[config.mk]
export PLATFORM = asap7
export DESIGN_NAME = enemy_mover_flat
export DESIGN_NICKNAME = d
export VERILOG_FILES = /design/src/rtl/enemy_mover_if.sv /design/src/rtl/enemy_mover.sv /design/src/flat_wrapper.sv
export SDC_FILE = /design/constraint.sdc
export NUM_CORES = 1
export LEC_CHECK = 0
export BUFFER_PORTS_ARGS = -buffer_cell BUFx2_ASAP7_75t_R
export CORE_ASPECT_RATIO = 0.6
export CORE_MARGIN = 1
export CORE_UTILIZATION = 30
export CORNER = BC
export CTS_CLUSTER_SIZE = 8
export DETAILED_ROUTE_END_ITERATION = 6
export HOLD_SLACK_MARGIN = 12.0
export PLACE_DENSITY = 0.61
export SLEW_MARGIN = 10
export SYNTH_ARGS = -nofsm -noshare
export SYNTH_HDL_FRONTEND = slang
export SYNTH_SLANG_ARGS = --single-unit
export TNS_END_PERCENT = 10
[constraint.sdc]
# times in ps, capacitances in fF
create_clock -name clock -period 320 [get_ports clock]
set_input_delay 48 -clock clock [delete_from_list [all_inputs] [get_ports clock]]
set_output_delay 48 -clock clock [all_outputs]
set_load 5 [all_outputs]
[src/rtl/enemy_mover_if.sv]
// Shared grid memory port between enemy_mover (master) and the grid RAM (slave).
//   grid_x, grid_y : cell address (column, row)
//   grid_write     : write strobe, stores grid_in at (grid_x, grid_y)
//   grid_in        : write data
//   grid_out       : read data, valid a fixed number of cycles after the address
interface enemy_mover_if #(
    parameter int X_W    = 6,
    parameter int Y_W    = 5,
    parameter int CELL_W = 3
) ();
    logic [X_W-1:0]    grid_x;
    logic [Y_W-1:0]    grid_y;
    logic              grid_write;
    logic [CELL_W-1:0] grid_in;
    logic [CELL_W-1:0] grid_out;

    modport master (
        output grid_x,
        output grid_y,
        output grid_write,
        output grid_in,
        input  grid_out
    );

    modport slave (
        input  grid_x,
        input  grid_y,
        input  grid_write,
        input  grid_in,
        output grid_out
    );
endinterface

[src/rtl/enemy_mover.sv]
// enemy_mover: rate-limited sweep that moves every enemy cell of the grid map
// by at most one cell, either in a random direction (with clockwise retry) or
// toward the player. Moved enemies are first marked MOVED_CODE so the raster
// scan cannot pick them up again; a second pass turns the marks back into
// ENEMY_CODE.
//   clock, reset          : clock, synchronous active-high reset
//   start                 : sweep request, honoured only while idle
//   mode                  : 0 = random, 1 = chase (latched when the sweep runs)
//   player_x, player_y    : player position (latched when the sweep runs)
//   done                  : one-cycle pulse when a request finishes or is skipped
//   moved_count           : enemies moved in the last sweep that ran (saturating)
//   grid                  : grid memory port (address, read data, write strobe/data)
module enemy_mover #(
    parameter int                GRID_W     = 40,
    parameter int                GRID_H     = 30,
    parameter int                X_W        = 6,
    parameter int                Y_W        = 5,
    parameter int                CELL_W     = 3,
    parameter logic [CELL_W-1:0] AIR_CODE   = CELL_W'(0),
    parameter logic [CELL_W-1:0] ENEMY_CODE = CELL_W'(4),
    parameter logic [CELL_W-1:0] MOVED_CODE = CELL_W'(5),
    parameter int                PERIOD     = 200000,
    parameter int                RD_LAT     = 1,
    parameter int                CNT_W      = 8
) (
    input  logic             clock,
    input  logic             reset,
    input  logic             start,
    input  logic             mode,
    input  logic [X_W-1:0]   player_x,
    input  logic [Y_W-1:0]   player_y,
    output logic             done,
    output logic [CNT_W-1:0] moved_count,
    enemy_mover_if.master    grid
);

    localparam int PER_W  = ($clog2(PERIOD + 1) > 0) ? $clog2(PERIOD + 1) : 1;
    localparam int WAIT_W = (RD_LAT > 1) ? $clog2(RD_LAT) : 1;
    localparam int D_W    = ((X_W > Y_W) ? X_W : Y_W) + 1;
    localparam logic [X_W-1:0] X_LAST = X_W'(GRID_W - 1);
    localparam logic [Y_W-1:0] Y_LAST = Y_W'(GRID_H - 1);

    typedef enum logic [4:0] {
        IDLE, GATE,
        SCAN_RD, SCAN_WAIT, SCAN_EVAL,
        CAND_RD, CAND_WAIT, CAND_EVAL,
        WRITE_NEW, ERASE_OLD, SCAN_NEXT,
        FIX_RD, FIX_WAIT, FIX_EVAL, FIX_WR, FIX_NEXT,
        DONE
    } state_t;

    typedef enum logic [1:0] {
        DIR_UP    = 2'd0,
        DIR_RIGHT = 2'd1,
        DIR_DOWN  = 2'd2,
        DIR_LEFT  = 2'd3
    } dir_t;

    state_t            state, state_next;
    logic [PER_W-1:0]  per_cnt;
    logic [7:0]        lfsr;
    logic              lfsr_fb;
    logic              ran;
    logic              mode_q;
    logic [X_W-1:0]    px_q, cur_x, cand_x;
    logic [Y_W-1:0]    py_q, cur_y, cand_y;
    logic [CNT_W-1:0]  run_cnt;
    logic [WAIT_W-1:0] wait_cnt;
    dir_t              cand_dir  [4];
    dir_t              build_dir [4];
    dir_t              cur_dir, x_dir, y_dir;
    logic [2:0]        cand_n, build_n, cand_idx;
    logic              cand_ok, last_cand, last_cell, wait_done, per_zero, use_cand;
    logic signed [X_W:0] dx;
    logic signed [Y_W:0] dy;
    logic [X_W:0]      ax;
    logic [Y_W:0]      ay;
    logic [D_W-1:0]    ax_e, ay_e;

    assign lfsr_fb   = lfsr[7] ^ lfsr[5] ^ lfsr[4] ^ lfsr[3];
    assign per_zero  = (per_cnt == '0);
    assign wait_done = (wait_cnt == WAIT_W'(RD_LAT - 1));
    assign last_cell = (cur_x == X_LAST) && (cur_y == Y_LAST);
    assign last_cand = ((cand_idx + 3'd1) >= cand_n);

    // Current candidate cell; cand_ok is low when the step would leave the grid,
    // in which case the candidate is dropped without issuing an address.
    always_comb begin
        cur_dir = cand_dir[cand_idx[1:0]];
        cand_x  = cur_x;
        cand_y  = cur_y;
        cand_ok = 1'b0;
        case (cur_dir)
            DIR_UP: begin
                cand_ok = (cur_y != '0);
                cand_y  = cur_y - Y_W'(1);
            end
            DIR_RIGHT: begin
                cand_ok = (cur_x != X_LAST);
                cand_x  = cur_x + X_W'(1);
            end
            DIR_DOWN: begin
                cand_ok = (cur_y != Y_LAST);
                cand_y  = cur_y + Y_W'(1);
            end
            DIR_LEFT: begin
                cand_ok = (cur_x != '0);
                cand_x  = cur_x - X_W'(1);
            end
            default: ;
        endcase
    end

    // Candidate list for the enemy under the cursor.
    always_comb begin
        for (int unsigned i = 0; i < 4; i++) begin
            build_dir[i] = DIR_UP;
        end
        build_n = 3'd0;
        dx      = $signed({1'b0, px_q}) - $signed({1'b0, cur_x});
        dy      = $signed({1'b0, py_q}) - $signed({1'b0, cur_y});
        ax      = dx[X_W] ? $unsigned(-dx) : $unsigned(dx);
        ay      = dy[Y_W] ? $unsigned(-dy) : $unsigned(dy);
        ax_e    = D_W'(ax);
        ay_e    = D_W'(ay);
        x_dir   = dx[X_W] ? DIR_LEFT : DIR_RIGHT;
        y_dir   = dy[Y_W] ? DIR_UP : DIR_DOWN;
        if (!mode_q) begin
            for (int unsigned i = 0; i < 4; i++) begin
                build_dir[i] = dir_t'(lfsr[1:0] + 2'(i));
            end
            build_n = 3'd4;
        end else if (dx == '0 && dy == '0) begin
            build_n = 3'd0;
        end else if (dx == '0) begin
            build_dir[0] = y_dir;
            build_n      = 3'd1;
        end else if (dy == '0) begin
            build_dir[0] = x_dir;
            build_n      = 3'd1;
        end else if (ax_e >= ay_e) begin
            build_dir[0] = x_dir;
            build_dir[1] = y_dir;
            build_n      = 3'd2;
        end else begin
            build_dir[0] = y_dir;
            build_dir[1] = x_dir;
            build_n      = 3'd2;
        end
    end

    always_ff @(posedge clock) begin
        if (reset) begin
            state <= IDLE;
        end else begin
            state <= state_next;
        end
    end

    always_comb begin
        state_next      = state;
        done            = 1'b0;
        grid.grid_write = 1'b0;
        grid.grid_in    = '0;
        use_cand        = 1'b0;
        case (state)
            IDLE:      if (start) state_next = GATE;
            GATE:      state_next = per_zero ? SCAN_RD : DONE;
            SCAN_RD:   state_next = SCAN_WAIT;
            SCAN_WAIT: if (wait_done) state_next = SCAN_EVAL;
            SCAN_EVAL: state_next = (grid.grid_out == ENEMY_CODE && build_n != 3'd0)
                                    ? CAND_RD : SCAN_NEXT;
            CAND_RD: begin
                use_cand = cand_ok;
                if (cand_ok)        state_next = CAND_WAIT;
                else if (last_cand) state_next = SCAN_NEXT;
            end
            CAND_WAIT: begin
                use_cand = 1'b1;
                if (wait_done) state_next = CAND_EVAL;
            end
            CAND_EVAL: begin
                use_cand = 1'b1;
                if (grid.grid_out == AIR_CODE) state_next = WRITE_NEW;
                else                           state_next = last_cand ? SCAN_NEXT : CAND_RD;
            end
            WRITE_NEW: begin
                use_cand        = 1'b1;
                grid.grid_write = 1'b1;
                grid.grid_in    = MOVED_CODE;
                state_next      = ERASE_OLD;
            end
            ERASE_OLD: begin
                grid.grid_write = 1'b1;
                grid.grid_in    = AIR_CODE;
                state_next      = SCAN_NEXT;
            end
            SCAN_NEXT: state_next = last_cell ? FIX_RD : SCAN_RD;
            FIX_RD:    state_next = FIX_WAIT;
            FIX_WAIT:  if (wait_done) state_next = FIX_EVAL;
            FIX_EVAL:  state_next = (grid.grid_out == MOVED_CODE) ? FIX_WR : FIX_NEXT;
            FIX_WR: begin
                grid.grid_write = 1'b1;
                grid.grid_in    = ENEMY_CODE;
                state_next      = FIX_NEXT;
            end
            FIX_NEXT:  state_next = last_cell ? DONE : FIX_RD;
            DONE: begin
                done       = 1'b1;
                state_next = IDLE;
            end
            default:   state_next = IDLE;
        endcase
        grid.grid_x = use_cand ? cand_x : cur_x;
        grid.grid_y = use_cand ? cand_y : cur_y;
    end

    always_ff @(posedge clock) begin
        if (reset) begin
            per_cnt     <= PER_W'(PERIOD);
            lfsr        <= 8'h01;
            ran         <= 1'b0;
            mode_q      <= 1'b0;
            px_q        <= '0;
            py_q        <= '0;
            cur_x       <= '0;
            cur_y       <= '0;
            run_cnt     <= '0;
            moved_count <= '0;
            wait_cnt    <= '0;
            cand_n      <= '0;
            cand_idx    <= '0;
            for (int unsigned i = 0; i < 4; i++) begin
                cand_dir[i] <= DIR_UP;
            end
        end else begin
            lfsr <= {lfsr[6:0], lfsr_fb};
            if (state == DONE && ran) begin
                per_cnt <= PER_W'(PERIOD);
            end else if (!per_zero) begin
                per_cnt <= per_cnt - PER_W'(1);
            end
            case (state)
                GATE: begin
                    ran <= per_zero;
                    if (per_zero) begin
                        mode_q  <= mode;
                        px_q    <= player_x;
                        py_q    <= player_y;
                        cur_x   <= '0;
                        cur_y   <= '0;
                        run_cnt <= '0;
                    end
                end
                SCAN_RD, FIX_RD: wait_cnt <= '0;
                CAND_RD: begin
                    wait_cnt <= '0;
                    if (!cand_ok) cand_idx <= cand_idx + 3'd1;
                end
                SCAN_WAIT, CAND_WAIT, FIX_WAIT: wait_cnt <= wait_cnt + WAIT_W'(1);
                SCAN_EVAL: begin
                    cand_dir <= build_dir;
                    cand_n   <= build_n;
                    cand_idx <= '0;
                end
                CAND_EVAL: if (grid.grid_out != AIR_CODE) cand_idx <= cand_idx + 3'd1;
                ERASE_OLD: if (run_cnt != '1) run_cnt <= run_cnt + CNT_W'(1);
                SCAN_NEXT, FIX_NEXT: begin
                    if (cur_x == X_LAST) begin
                        cur_x <= '0;
                        cur_y <= (cur_y == Y_LAST) ? '0 : cur_y + Y_W'(1);
                    end else begin
                        cur_x <= cur_x + X_W'(1);
                    end
                end
                DONE: if (ran) moved_count <= run_cnt;
                default: ;
            endcase
        end
    end

endmodule

[src/flat_wrapper.sv]
// flat-port wrapper written by rule: the top's interface ports become plain ports
module enemy_mover_flat 
#(
    parameter int                GRID_W     = 40,
    parameter int                GRID_H     = 30,
    parameter int                X_W        = 6,
    parameter int                Y_W        = 5,
    parameter int                CELL_W     = 3,
    parameter logic [CELL_W-1:0] AIR_CODE   = CELL_W'(0),
    parameter logic [CELL_W-1:0] ENEMY_CODE = CELL_W'(4),
    parameter logic [CELL_W-1:0] MOVED_CODE = CELL_W'(5),
    parameter int                PERIOD     = 200000,
    parameter int                RD_LAT     = 1,
    parameter int                CNT_W      = 8
)
  (clock, reset, start, mode, player_x, player_y, done, moved_count, grid_grid_x, grid_grid_y, grid_grid_write, grid_grid_in, grid_grid_out);
  enemy_mover_if #(.X_W(X_W), .Y_W(Y_W), .CELL_W(CELL_W)) grid_i ();
  input  logic clock;
  input  logic reset;
  input  logic start;
  input  logic mode;
  input  logic [X_W-1:0] player_x;
  input  logic [Y_W-1:0] player_y;
  output logic done;
  output logic [CNT_W-1:0] moved_count;
  output wire logic [$bits(grid_i.grid_x)-1:0] grid_grid_x;
  output wire logic [$bits(grid_i.grid_y)-1:0] grid_grid_y;
  output wire logic [$bits(grid_i.grid_write)-1:0] grid_grid_write;
  output wire logic [$bits(grid_i.grid_in)-1:0] grid_grid_in;
  input wire logic [$bits(grid_i.grid_out)-1:0] grid_grid_out;
  assign grid_grid_x = grid_i.grid_x;
  assign grid_grid_y = grid_i.grid_y;
  assign grid_grid_write = grid_i.grid_write;
  assign grid_grid_in = grid_i.grid_in;
  assign grid_i.grid_out = grid_grid_out;
  enemy_mover #(.GRID_W(GRID_W), .GRID_H(GRID_H), .X_W(X_W), .Y_W(Y_W), .CELL_W(CELL_W), .AIR_CODE(AIR_CODE), .ENEMY_CODE(ENEMY_CODE), .MOVED_CODE(MOVED_CODE), .PERIOD(PERIOD), .RD_LAT(RD_LAT), .CNT_W(CNT_W)) u_core (.clock(clock), .reset(reset), .start(start), .mode(mode), .player_x(player_x), .player_y(player_y), .done(done), .moved_count(moved_count), .grid(grid_i));
endmodule
After elaboration in Yosys (flattened, before gate mapping). Cells that the tools add are included.

Word-level logic and storage cells: 163. Input port bits: 18. Output and inout port bits: 24. Register bits: 86.

$add $sub $neg: 15. Bitwise gates (word level): 4. $lt $le $gt $ge: 3. Equality and inequality tests: 36. Multiplexer cells: 56. Reductions and logical operators: 31.

Operator list (number): $pmux W5 S16 (1); $mux W5 (13); $eq A5 B4 Y1 const B (8); $mux W4 (7); $mux W6 (4); $pmux W6 S2 (2); $eq A5 B3 Y1 const B (4); $pmux W5 S2 (2); $logic_not A18 Y1 (1); $mux W2 (9); $sub A18 B1 Y18 const B (1); $mux W8 (2); $pmux W8 S2 (1); $mux W3 (5); $reduce_or A3 Y1 (4); $eq A5 B2 Y1 const B (2); $eq A5 B5 Y1 const B (2); $ne A2 B2 Y1 const B (5); $pmux W3 S3 (1); $reduce_and A3 Y1 (3); $reduce_bool A3 Y1 (3); $add A8 B1 Y8 const B (1); $ne A2 B1 Y1 const B (4); $ne A8 B8 Y1 const B (1); other kinds (43) (59).

Longest topological paths before layout. Gate-level depths: netlist of the first run.

Depth in word-level cells: 10. Gate-level depth with buffers: 14. Depth with buffers taken out: 14.

Worst setup path after synthesis of the first run. OpenSTA, ideal clock, no wires.

Path type: register to register. Start: register u_core.cur_y[1]. End: register u_core.cand_dir[7] in the netlist's numbering. Setup time: 10.1 ps. Setup slack: -21.9 ps. Data arrival time: 331.8 ps. Data required time: 309.9 ps. Stages on the path, launching flop included: 14. Path buffers: 2. Path through: DFFHQNx1 -> BUFx2 -> AO21x1 -> OAI21x1 -> FAx1 -> OR3x1 -> INVx1 -> AO21x1 -> XNOR2x2 -> AO211x2 -> OA211x2 -> BUFx6f -> OR3x1 -> AO33x2.

Cells in the longest elaborated chain, start to end: 9. Elaborated cells on any way between the ends: 12. Classes of those cells: add/sub: 2; order compare: 1; mux: 7; reduce/logical: 2.

Ends and longest elaborated chain: start, declared (line enemy_mover.sv:66) `logic [Y_W-1:0] py_q, cur_y, cand_y;`; start signal, assigned (line enemy_mover.sv:271) `cur_y <= (cur_y == Y_LAST) ? '0 : cur_y + Y_W'(1);`; $sub A5 B5 Y6 * (line enemy_mover.sv:121) `dy = $signed({1'b0, py_q}) - $signed({1'b0, cur_y});`; $neg A6 Y6 (line enemy_mover.sv:123) `ay = dy[Y_W] ? $unsigned(-dy) : $unsigned(dy);`; $mux W6 (line enemy_mover.sv:123); $ge A7 B6 Y1 (line enemy_mover.sv:141) `end else if (ax_e >= ay_e) begin`; $mux W4 (line enemy_mover.sv:141); $mux W2 (line enemy_mover.sv:138) `end else if (dy == '0) begin`; $mux W2 (line enemy_mover.sv:135) `end else if (dx == '0) begin`; $mux W4 * (line enemy_mover.sv:133) `end else if (dx == '0 && dy == '0) begin`; $mux W4 * (line enemy_mover.sv:128) `if (!mode_q) begin`; end signal, assigned (line enemy_mover.sv:262) `cand_dir <= build_dir;`; end, declared (line enemy_mover.sv:69) `dir_t cand_dir [4];`.

Mark *: on every way between the ends. The rest lies on a longest branch, timed or not. A chain may end at the register's enable or synchronous reset.

Worst setup path after layout of the first run.
Start: register u_core.cand_idx[1]. End: output port grid_grid_y[4].

Cells in the longest elaborated chain, start to end: 8. Elaborated cells on any way between the ends: 12. Classes of those cells: eq/ne: 3; mux: 7; bitwise: 1; reduce/logical: 1.

Ends and longest elaborated chain: start, declared (line enemy_mover.sv:72) `logic [2:0] cand_n, build_n, cand_idx;`; start signal, assigned (line enemy_mover.sv:258) `if (!cand_ok) cand_idx <= cand_idx + 3'd1;`; start signal, assigned (line enemy_mover.sv:266) `CAND_EVAL: if (grid.grid_out != AIR_CODE) cand_idx <= cand_idx + 3'd1;`; $not A2 Y3 (not written as such) * (line enemy_mover.sv:89) `cur_dir = cand_dir[cand_idx[1:0]];`; $bmux W2 S2 * (line enemy_mover.sv:89); $mux W2 (not written as such) * (2 in a row) (line enemy_mover.sv:89); $eq A2 B2 Y1, or another cell as far along (line enemy_mover.sv:93) `case (cur_dir)`; $pmux W1 S4 (line enemy_mover.sv:93); $pmux W1 S2 (line enemy_mover.sv:166) `case (state)`; $mux W5 * (line enemy_mover.sv:215) `grid.grid_y = use_cand ? cand_y : cur_y;`; end, declared (line flat_wrapper.sv:27) `output wire logic [$bits(grid_i.grid_y)-1:0] grid_grid_y;`.

Mark *: on every way between the ends. The rest lies on a longest branch, timed or not. The select of a mux whose other input is x is not followed.

==> reports/summary.log, run 1 <==
[yosys] top cell type's share of synthesized area 0.2956
[detailed_routing] number of detailed-routing iterations run before antenna repair 4
[yosys] main combinational cell family by area after synthesis simple AND/OR/NAND/NOR gates
[worst_setup_path] worst reg-to-reg setup slack -6 ps
[global_routing] maximum number of pins on one net before global-route repair 39
[timing] post-layout min period 370.0 ps
[placed_design] global placement routability congestion 0.5924
[floorplan] row count 47
[placed_design] Detail Placement HPWL 1.426 mm
[clocking] H-tree depth reported by CTS 3
[global_routing] global-route usage over all layers 0.06154
[timing] fin crit share 1.156
[worst_setup_path] crit path cell chain BUFx6f, NAND2x1, OA211x2, OR3x1, OA211x2, AO21x1, AND3x1, OR3x2, AND2x4, NAND2x2, XNOR2x2, BUFx6f
[run_status] run status finished with violations
[finish] combined area of the multi-input logic cells 53.80 sq um
[detailed_routing] initial DRC count 138
[job] total of max-cap violations 0
[floorplan] I/O Pins 42
[detailed_routing] antenna viol nets, final 0
[yosys] xor/xnor share of the synthesized area 0.08541
[timing] setup repair after global routing missed its margin true
[clocking] clock tree from TritonCTS done
[worst_setup_path] Crit Path Class flip-flop to output pin
[floorplan] standard cell core area 274.8 sq um
[detailed_routing] number of DRC violations after detailed routing 0
[yosys] synth cell count leaders DFFHQNx1_ASAP7_75t_R (86), INVx1_ASAP7_75t_R (62), NAND2x1_ASAP7_75t_R (59)
[detailed_routing] vias per cell 7.339
[pwr] Leakage 74.11 nW
[yosys] share of synthesized flip-flops with an asynchronous set or reset 0
[finish] filler instances 1287
[worst_setup_path] required time reported for the critical path endpoint 272 ps
[finish] non-filler cells, final 877
[yosys] main area contributors after synthesis DFFHQNx1_ASAP7_75t_R (30%), NAND2x1_ASAP7_75t_R (6.1%), XNOR2x2_ASAP7_75t_R (6.0%)
[yosys] Seq cells post-synth 86
[clocking] clock root cell BUFx8_ASAP7_75t_R
[global_routing] total overflow reported by the global router 0
[worst_hold_path] worst hold path type input port to flip-flop
[worst_setup_path] CP Launch Type flip-flop
[finish] fraction of final layout cells with drive strength greater than 1 0.4049
[worst_setup_path] biggest cell delay along the critical path 40 ps
[detailed_routing] WL/cell 2.083 um
[yosys] Post-Syn Instances 691
[yosys] count of unique library cells instantiated by Yosys 48
[worst_setup_path] Crit path max-delay family simple AND/OR/NAND/NOR gates
[yosys] post-synthesis share of cell area spent on full adders, half adders and majority gates 0.01340
[timing] count of final hold-check violations 0
[timing] slew margin rel. 0.5965
[placed_design] Placed Instances 860
[yosys] sequential share of the synthesized area 0.2956
[finish] post-layout net count 799
[floorplan] width of the die 23.71 um
[clocking] sink count of the clock tree 86
[timing] top achievable clock speed 2703 MHz
[finish] ANT cells 0
[yosys] cell accounting for the most synthesized area DFFHQNx1_ASAP7_75t_R
[yosys] combined area of all synthesized cells 84.84 sq um
[clocking] CTS Buf Count 9
[clocking] post-CTS clock slew at the launch and capture registers of the worst setup and hold paths 15 ps
[worst_setup_path] Critical Path AT 322 ps
[floorplan] Starting Density 0.3087
[timing] number of max-slew violations in the final report 0
[global_routing] vias in the first global route 5418
[yosys] number of nets produced by synthesis 712
[timing] final setup skew 3.887 ps
[worst_setup_path] WP buf/inv 2
[timing] Setup violations, final 15
[finish] area occupied by registers 25.11 sq um
[yosys] compound-gate portion of the synthesized area 0.2335
[timing] Worst Max-Slew Pin Slew 129.1 ps
[global_routing] first-pass GRT wire length 2.827 mm
[timing] Setup TNS -455.6 ps
[floorplan] floorplan die height 15.03 um
[detailed_routing] via count 6436
[pwr] Max rail drop VDD 0.004522 V
[finish] synthesis-to-finish area growth 14.87%
[clocking] Clock Tree Buf Depth 2
[yosys] mean area per synthesized cell 0.1228 sq um
[timing] setup slack after layout -49.99 ps
[floorplan] Total Die Area 356.3 sq um
[yosys] post-synthesis simple-gate area fraction 0.2988
[worst_setup_path] largest fanout on the critical path 8
[pwr] post-route total power 1.432 mW
[pwr] total power density per cell area 14690 mW/mm^2
[worst_setup_path] highest-delay cell along the critical path DFFHQNx1_ASAP7_75t_R
[detailed_routing] post-detailed-routing wire length 1.827 mm
[yosys] number of warnings printed during yosys synthesis 1
[worst_setup_path] CP Capture Type output pin
[yosys] most frequently used flop master after synthesis DFFHQNx1_ASAP7_75t_R
[run_status] violated checks negative setup slack
[yosys] most used standard cell by instance count after synthesis DFFHQNx1_ASAP7_75t_R
[placed_design] Port-buffer cells 40
[clocking] latest clock arrival within the worst-skew pair 44 ps
[kinds of logic (layout without fill, tap and decap cells)]
family | Yosys count | in the layout
AND/OR/NAND/NOR | 275 | 275
adder cells (fa/ha/maj) | 7 | 7
AO/OA/AOI/OAI | 172 | 172
other | 1 | 1
flip-flops | 86 | 86
buffers and inverters | 105 | 197
XOR/XNOR | 45 | 45
[routing by layer]
layer	vias up	track usage	routed length, um
M3	358	0.09319	708
M4	44	0.01901	160
M7	-	0	0
M1	2554	-	-
M2	3480	0.1780	921
M6	0	0	0
M5	0	0.01290	36
[stage by stage]
step	setup slack (ps)	hold slack (ps)	utilization	cell area (sq um)
4_1_cts	-52.29	23.32	0.3544	97.38
3_5_place_dp	-14.89	34.15	0.3422	94.03
5_1_grt	-57.64	22.59	0.3546	97.45
2_1_floorplan	-16.34	32.84	-	84.93
6_report	-49.99	23.91	0.3546	97.45
3_3_place_gp	-13.27	32.97	0.3422	94.03
[repair_timing]
| action | CTS | global route |
|---|---|---|
| endpoints found under the setup margin | 14 | 15 |
| endpoints found under the hold margin | 0 | 0 |
| pin swaps | 6 | 4 |
| gates cloned | 0 | 0 |
| hold buffers | 0 | 0 |
| setup buffers | 1 | 0 |
| resized for setup | 21 | 2 |
[placed cells by master, fill, tap and decap left out, types with 32 or more instances in the layout]
cell type,Yosys,final
INVx1_ASAP7_75t_R,62,60
NOR2x1_ASAP7_75t_R,45,45
DFFHQNx1_ASAP7_75t_R,86,84
NAND2x1_ASAP7_75t_R,59,57
OR3x1_ASAP7_75t_R,42,41
BUFx3_ASAP7_75t_R,5,78
XNOR2x2_ASAP7_75t_R,32,32
OA211x2_ASAP7_75t_R,36,36
AO21x1_ASAP7_75t_R,42,42
AND3x1_ASAP7_75t_R,40,40
[power breakdown]
group | switching (mW) | internal, mW
clock | 0.163 | 0.204
sequential | 0.0362 | 0.458
combinational | 0.301 | 0.269
total | 0.501 | 0.930
[flip-flops by register name (all words and copies together) (netlist names), 3 cells and up]
name and count:
u_core.per_cnt 18, u_core.cand_dir 8, u_core.lfsr 8, u_core.moved_count 8
u_core.run_cnt 8, u_core.cur_x 6, u_core.px_q 6, u_core.cur_y 5
u_core.py_q 5, u_core.state 5, u_core.cand_idx 3, u_core.cand_n 3
[final cells by class]
| cell class | instances | share of cell area |
|---|---|---|
| Clock buffer | 12 | 0.02379 |
| Clock inverter | 4 | 0.004339 |
| Inverter | 67 | 0.03142 |
| Multi-Input combinational cell | 499 | 0.5521 |
| Sequential cell | 86 | 0.2576 |
| Tap cell | 94 | 0.02813 |
| Tie cell | 1 | 0.0004488 |
| Timing Repair Buffer | 114 | 0.1022 |
[final timing paths]
path	end	cells after the start	from
setup / recovery	grid_grid_y[4]	12	u_core.cand_idx[1]
hold / removal	u_core.px_q[2]	2	player_x[2]
setup reg to reg	u_core.cand_dir[7]	13	u_core.cur_y[0]
hold reg to reg	u_core.lfsr[7]	1	u_core.lfsr[6]
No activity file was read; power rests on OpenSTA's default activity.
==> run 2, diff against run 1 <==
- CORE_MARGIN: 1 -> 1.5
- CORE_UTILIZATION: 30 -> 56
- PLACE_DENSITY: 0.61 -> 0.91
- SETUP_SLACK_MARGIN: not set -> 10.0
==> run 2 against run 1 <==
  * The run still ends with negative setup slack unresolved
  * Register-to-register slack got worse by 16 ps
  * Clock skew increased by 0.22 ps
  * Fmax decreased by 0.72%
  * Non-clock buffer count decreased by 3
  * Critical endpoint is now grid_grid_y[0]
  * Die area decreased by 34%
  * Critical path type unchanged
  * Worst setup slack got worse by 2.7 ps
==> reports/summary.log, run 2 (synthesis gave the netlist of run 1 again) <==
[worst_setup_path] Crit Path Class flip-flop to output pin
[job] total of max-cap violations 0
[clocking] H-tree depth reported by CTS 3
[floorplan] Total Die Area 236.8 sq um
[floorplan] standard cell core area 145.7 sq um
[clocking] sink count of the clock tree 86
[worst_setup_path] crit path cell chain NAND2x1, OA211x2, OR3x1, OA211x2, AO21x1, AND3x1, OR3x2, AND2x4, BUFx3, XNOR2x2, BUFx6f
[global_routing] layer with the highest usage after global routing M2
[timing] setup slack after layout -52.65 ps
[worst_setup_path] required time reported for the critical path endpoint 272 ps
[worst_setup_path] Crit path max-delay family simple AND/OR/NAND/NOR gates
[worst_setup_path] crit path from u_core.cand_idx[1]
[finish] ANT cells 0
[timing] slew margin rel. 0.6229
[floorplan] I/O Pins 42
[detailed_routing] WL/cell 2.208 um
[global_routing] first-pass GRT wire length 3.010 mm
[pwr] Leakage 72.44 nW
[timing] setup repair after global routing missed its margin true
[global_routing] vias in the first global route 6167
[pwr] Max rail drop VDD 0.004983 V
[placed_design] Detail Placement HPWL 1.398 mm
[placed_design] Placed Instances 830
[worst_setup_path] Critical Path AT 325 ps
[finish] non-filler cells, final 848
[detailed_routing] initial DRC count 226
[finish] Largest Register u_core.per_cnt
[timing] Worst Max-Slew Pin Slew 120.7 ps
[global_routing] M2 track utilization from global routing 0.2394
[clocking] post-CTS clock slew at the launch and capture registers of the worst setup and hold paths 23 ps
[worst_setup_path] highest-delay cell along the critical path DFFHQNx2_ASAP7_75t_R
[worst_setup_path] startpoint of the lowest-slack register-to-register path u_core.cur_y[1]
[worst_setup_path] dominant cell type by count on the critical path OA211x2_ASAP7_75t_R
[global_routing] global-route usage over all layers 0.09575
[floorplan] row count 34
[global_routing] routing usage on M3 0.1851
[worst_hold_path] worst hold path type input port to flip-flop
[worst_setup_path] largest fanout on the critical path 6
[finish] flip-flop count of the largest register after layout 18
[placed_design] global placement routability congestion 0.6260
[floorplan] Starting Density 0.5821
[worst_setup_path] CP Launch Type flip-flop
[global_routing] M4 track utilization from global routing 0.02202
[timing] top achievable clock speed 2683 MHz
[floorplan] width of the die 18.89 um
[pwr] total power density per cell area 14060 mW/mm^2
[clocking] CTS Buf Count 9
[worst_setup_path] CP Capture Type output pin
[detailed_routing] vias per cell 7.994
[timing] fin crit share 1.165
[detailed_routing] post-detailed-routing wire length 1.872 mm
[clocking] clock root cell BUFx4_ASAP7_75t_R
[finish] synthesis-to-finish area growth 12.60%
[timing] number of max-slew violations in the final report 0
[detailed_routing] number of DRC violations after detailed routing 0
[timing] final setup skew 4.104 ps
[timing] Setup TNS -602.3 ps
[clocking] latest clock arrival within the worst-skew pair 49 ps
[worst_setup_path] WP buf/inv 2
[placed_design] Port-buffer cells 40
[timing] Setup violations, final 15
[finish] leading cell type in the layout, fill and taps excluded DFFHQNx1_ASAP7_75t_R
[timing] count of final hold-check violations 0
[clocking] Clock Tree Buf Depth 2
[global_routing] maximum number of pins on one net before global-route repair 40
[timing] post-layout min period 372.7 ps
[global_routing] total overflow reported by the global router 0
[run_status] violated checks negative setup slack
[finish] fraction of final layout cells with drive strength greater than 1 0.4038
[clocking] clock tree from TritonCTS done
[detailed_routing] antenna viol nets, final 0
[detailed_routing] via count 6779
[worst_setup_path] biggest cell delay along the critical path 52 ps
[floorplan] floorplan die height 12.53 um
[run_status] run status finished with violations
[detailed_routing] number of detailed-routing iterations run before antenna repair 4
[worst_hold_path] hold_sp player_x[5]
[finish] post-layout net count 796
[finish] highest-count cells in the layout ignoring fill and taps DFFHQNx1_ASAP7_75t_R (83), BUFx3_ASAP7_75t_R (76), INVx1_ASAP7_75t_R (60)
==> run 2: layout make-up <==
cell class / count / area (sq um)
Fill cell: 626 / 50.21
Multi-Input combinational cell: 499 / 53.86
Tap cell: 68 / 1.983
Tie cell: 1 / 0.04374
Inverter: 67 / 3.062
Timing Repair Buffer: 111 / 9.608
Clock inverter: 4 / 0.3499
Clock buffer: 12 / 1.502
Sequential cell: 86 / 25.12
==> run 2: timing repair <==
item | 4_1_cts | 5_1_grt
setup buffers | 2 | 0
pin swaps | 14 | 3
endpoints found under the setup margin | 19 | 19
hold buffers | 0 | 0
gates resized for setup | 24 | 0
==> run 2: per-layer routing <==
metal  vias to the layer above  routed length (um)
M1                        2548                   -
M2                        3576                 698
M3                         610                 859
M4                          45                 271
M5                           0                  42
M6                           0                   0
M7                           -                   0
==> run 2: stage by stage <==
stage | power [mW] | hold slack, ps | cell area (sq um) | worst slack, ps | util
after floorplan | 0.9460 | 32.84 | 84.93 | -16.34 | -
after global placement | 1.042 | 33.13 | 92.86 | -10.29 | 0.6372
after detailed placement | 1.052 | 34.08 | 92.86 | -21.92 | 0.6372
after CTS | 1.335 | 16.24 | 95.53 | -50.19 | 0.6555
after global routing | 1.371 | 14.46 | 95.53 | -59.36 | 0.6555
final | 1.343 | 16.17 | 95.53 | -52.65 | 0.6555
==> run 2: path summary, 6_finish.rpt <==
path | endpoint | slack [ps] | depth (start not counted)
worst max register to register | u_core.cand_dir[7] | -21 | 12
worst min-delay path | u_core.px_q[5] | 16 | 2
worst min register to register | u_core.lfsr[3] | 32 | 1
worst max-delay path | grid_grid_y[0] | -53 | 11
==> run 2: report_power, final <==
part           leakage, nW  total, mW  internal, mW  switching, mW
Combinational         56.9      0.574         0.268          0.305
Sequential            14.0      0.494         0.455         0.0389
Clock                 1.49      0.276         0.125          0.150
Total                 72.4       1.34         0.848          0.495
==> run 3, diff against run 2 <==
- CORE_UTILIZATION: 56 -> 60
- PLACE_DENSITY: 0.91 -> 0.93
- REMOVE_ABC_BUFFERS: not set -> 1
- clock period: 320 -> 484 ps (I/O delays scaled with it)
==> run 3 against run 2 <==
  * The run now ends clean
  * Wire length down 8.6%
  * Global-route usage decreased by 0.37 points
  * Core utilization fell by 0.92 points
  * Highest routed layer is now M6
  * Sequential share of layout area up 2.1 points
  * Hold slack improved by 18 ps
==> reports/summary.log, run 3 (synthesis gave the netlist of run 1 again) <==
[run_status] run status finished clean
[pwr] share of total power in the clock network 0.211
[worst_setup_path] CP Capture Type output pin
[detailed_routing] via count 6396
[placed_design] worst setup slack after placement 81.02 ps
[global_routing] first-pass GRT wire length 2.777 mm
[placed_design] Detail Placement HPWL 1.281 mm
[detailed_routing] number of DRC violations after detailed routing 0
[timing] Setup TNS 0 ps
[job] total of max-cap violations 0
[clocking] post-CTS setup buffer count 0
[clocking] CTS Buf Count 9
[finish] leading cell type in the layout, fill and taps excluded DFFHQNx1_ASAP7_75t_R
[timing] slew margin rel. 0.4832
[worst_setup_path] CP Launch Type flip-flop
[pwr] total power density per cell area 9396 mW/mm^2
[pwr] switching power as a share of total power 0.3715
[detailed_routing] initial DRC count 193
[finish] Largest Register u_core.per_cnt
[clocking] Clock Tree Buf Depth 2
[worst_setup_path] biggest cell delay along the critical path 65 ps
[timing] Setup violations, final 0
[clocking] latest clock arrival within the worst-skew pair 50 ps
[pwr] Switching Power 308.3 uW
[worst_setup_path] Crit path max-delay family compound AO/OA/AOI/OAI gates
[finish] ANT cells 0
[finish] area occupied by registers 25.08 sq um
[global_routing] layer with the highest usage after global routing M2
[worst_setup_path] Crit Path Class flip-flop to output pin
[timing] count of final hold-check violations 0
[timing] setup repair after global routing missed its margin false
[timing] final setup skew 4.192 ps
[finish] synthesis-to-finish area growth 4.090%
[pwr] post-route total power 829.8 uW
[clocking] H-tree depth reported by CTS 3
[finish] fraction of final layout cells with drive strength greater than 1 0.3319
[pwr] Max rail drop VDD 0.002812 V
[detailed_routing] antenna viol nets, final 0
[clocking] post-CTS clock slew at the launch and capture registers of the worst setup and hold paths 19 ps
[clocking] sink count of the clock tree 86
[pwr] Leakage 61.63 nW
[floorplan] Total Die Area 224.1 sq um
[worst_setup_path] largest fanout on the critical path 13
[worst_setup_path] crit path cell chain NAND2x1, OA211x2, AOI21x1, OA211x2, AO21x1, AND3x1, OR3x1, AND2x2, NAND2x1, XNOR2x2, BUFx2
[global_routing] routing usage on M3 0.1693
[pwr] relative contribution of sequential cells to total power 0.417
[finish] filler instances 701
[global_routing] maximum number of pins on one net before global-route repair 40
[floorplan] width of the die 18.35 um
[floorplan] I/O Pins 42
[finish] post-layout net count 726
[worst_hold_path] worst hold path type flip-flop to flip-flop
[finish] combined area of the multi-input logic cells 53.55 sq um
[clocking] clock tree from TritonCTS done
[floorplan] standard cell core area 136.6 sq um
[global_routing] total overflow reported by the global router 0
[placed_design] global placement routability congestion 0.6231
[finish] flip-flop count of the largest register after layout 18
[worst_setup_path] highest-delay cell along the critical path DFFHQNx1_ASAP7_75t_R
[pwr] cell-internal power 521.5 uW
[global_routing] M4 track utilization from global routing 0.02830
[timing] final-layout worst hold slack 34.05 ps
[clocking] number of hold-repair buffers added at the cts stage 0
[worst_setup_path] Critical Path AT 389 ps
[global_routing] M2 track utilization from global routing 0.2323
[floorplan] row count 33
[floorplan] floorplan die height 12.21 um
[timing] fin crit share 0.9530
[timing] top achievable clock speed 2168 MHz
[detailed_routing] WL/cell 2.211 um
[worst_setup_path] WP buf/inv 1
[detailed_routing] post-detailed-routing wire length 1.711 mm
[finish] highest-count cells in the layout ignoring fill and taps DFFHQNx1_ASAP7_75t_R (86), INVx1_ASAP7_75t_R (62), NAND2x1_ASAP7_75t_R (59)
[global_routing] vias in the first global route 5734
[pwr] portion of total power attributed to combinational logic 0.373
[clocking] # resized after CTS 0
[timing] Worst Max-Slew Pin Slew 165.4 ps
[worst_setup_path] required time reported for the critical path endpoint 411 ps
[detailed_routing] vias per cell 8.264
[placed_design] Port-buffer cells 40
[detailed_routing] number of detailed-routing iterations run before antenna repair 4
[timing] number of max-slew violations in the final report 0
[timing] post-layout min period 461.2 ps
[clocking] clock root cell BUFx4_ASAP7_75t_R
[floorplan] Starting Density 0.6209
[timing] setup slack after layout 22.77 ps
[global_routing] global-route usage over all layers 0.09203
==> run 3: path summary, 6_finish.rpt <==
path,from,to,slack [ps],cells past startpoint
worst max-delay path,u_core.cand_idx[1],grid_grid_y[4],23,11
worst min-delay path,u_core.lfsr[6],u_core.lfsr[7],34,1
worst max register to register,u_core.cur_y[0],u_core.cand_dir[7],96,13
worst min register to register,u_core.lfsr[6],u_core.lfsr[7],34,1
==> run 3: power by group through the flow <==
stage          clock network [mW]  registers [mW]  logic, mW
3_5_place_dp                    0           0.355      0.306
2_1_floorplan                   0           0.350      0.258
4_1_cts                     0.175           0.345      0.307
3_3_place_gp                    0           0.355      0.300
5_1_grt                     0.181           0.348      0.321
6_report                    0.175           0.346      0.309
==> run 3: metrics by stage <==
step | area [sq um] | util | cells
floorplan | 81.71 | - | 653
global placement | 86.63 | 0.6340 | 760
detailed placement | 86.63 | 0.6340 | 760
CTS | 88.31 | 0.6463 | 774
global route | 88.31 | 0.6463 | 774
finish | 88.31 | 0.6463 | 774
==> run 3: cell type report <==
cell class              count  share of cell area
clock buffers              12             0.01701
multi-input cells         499              0.6064
flip-flops and latches     86              0.2840
repair buffers             41             0.03401
tie cells                   1           0.0004953
well taps                  66             0.02179
inverters                  67             0.03434
clock inverters             2            0.001981
==> run 3: routing by layer <==
layer	part of all wire	routed length, um
M7	0	0
M2	0.37	640
M4	0.15	257
M6	0.00058	1
M5	0.022	37
M3	0.45	774
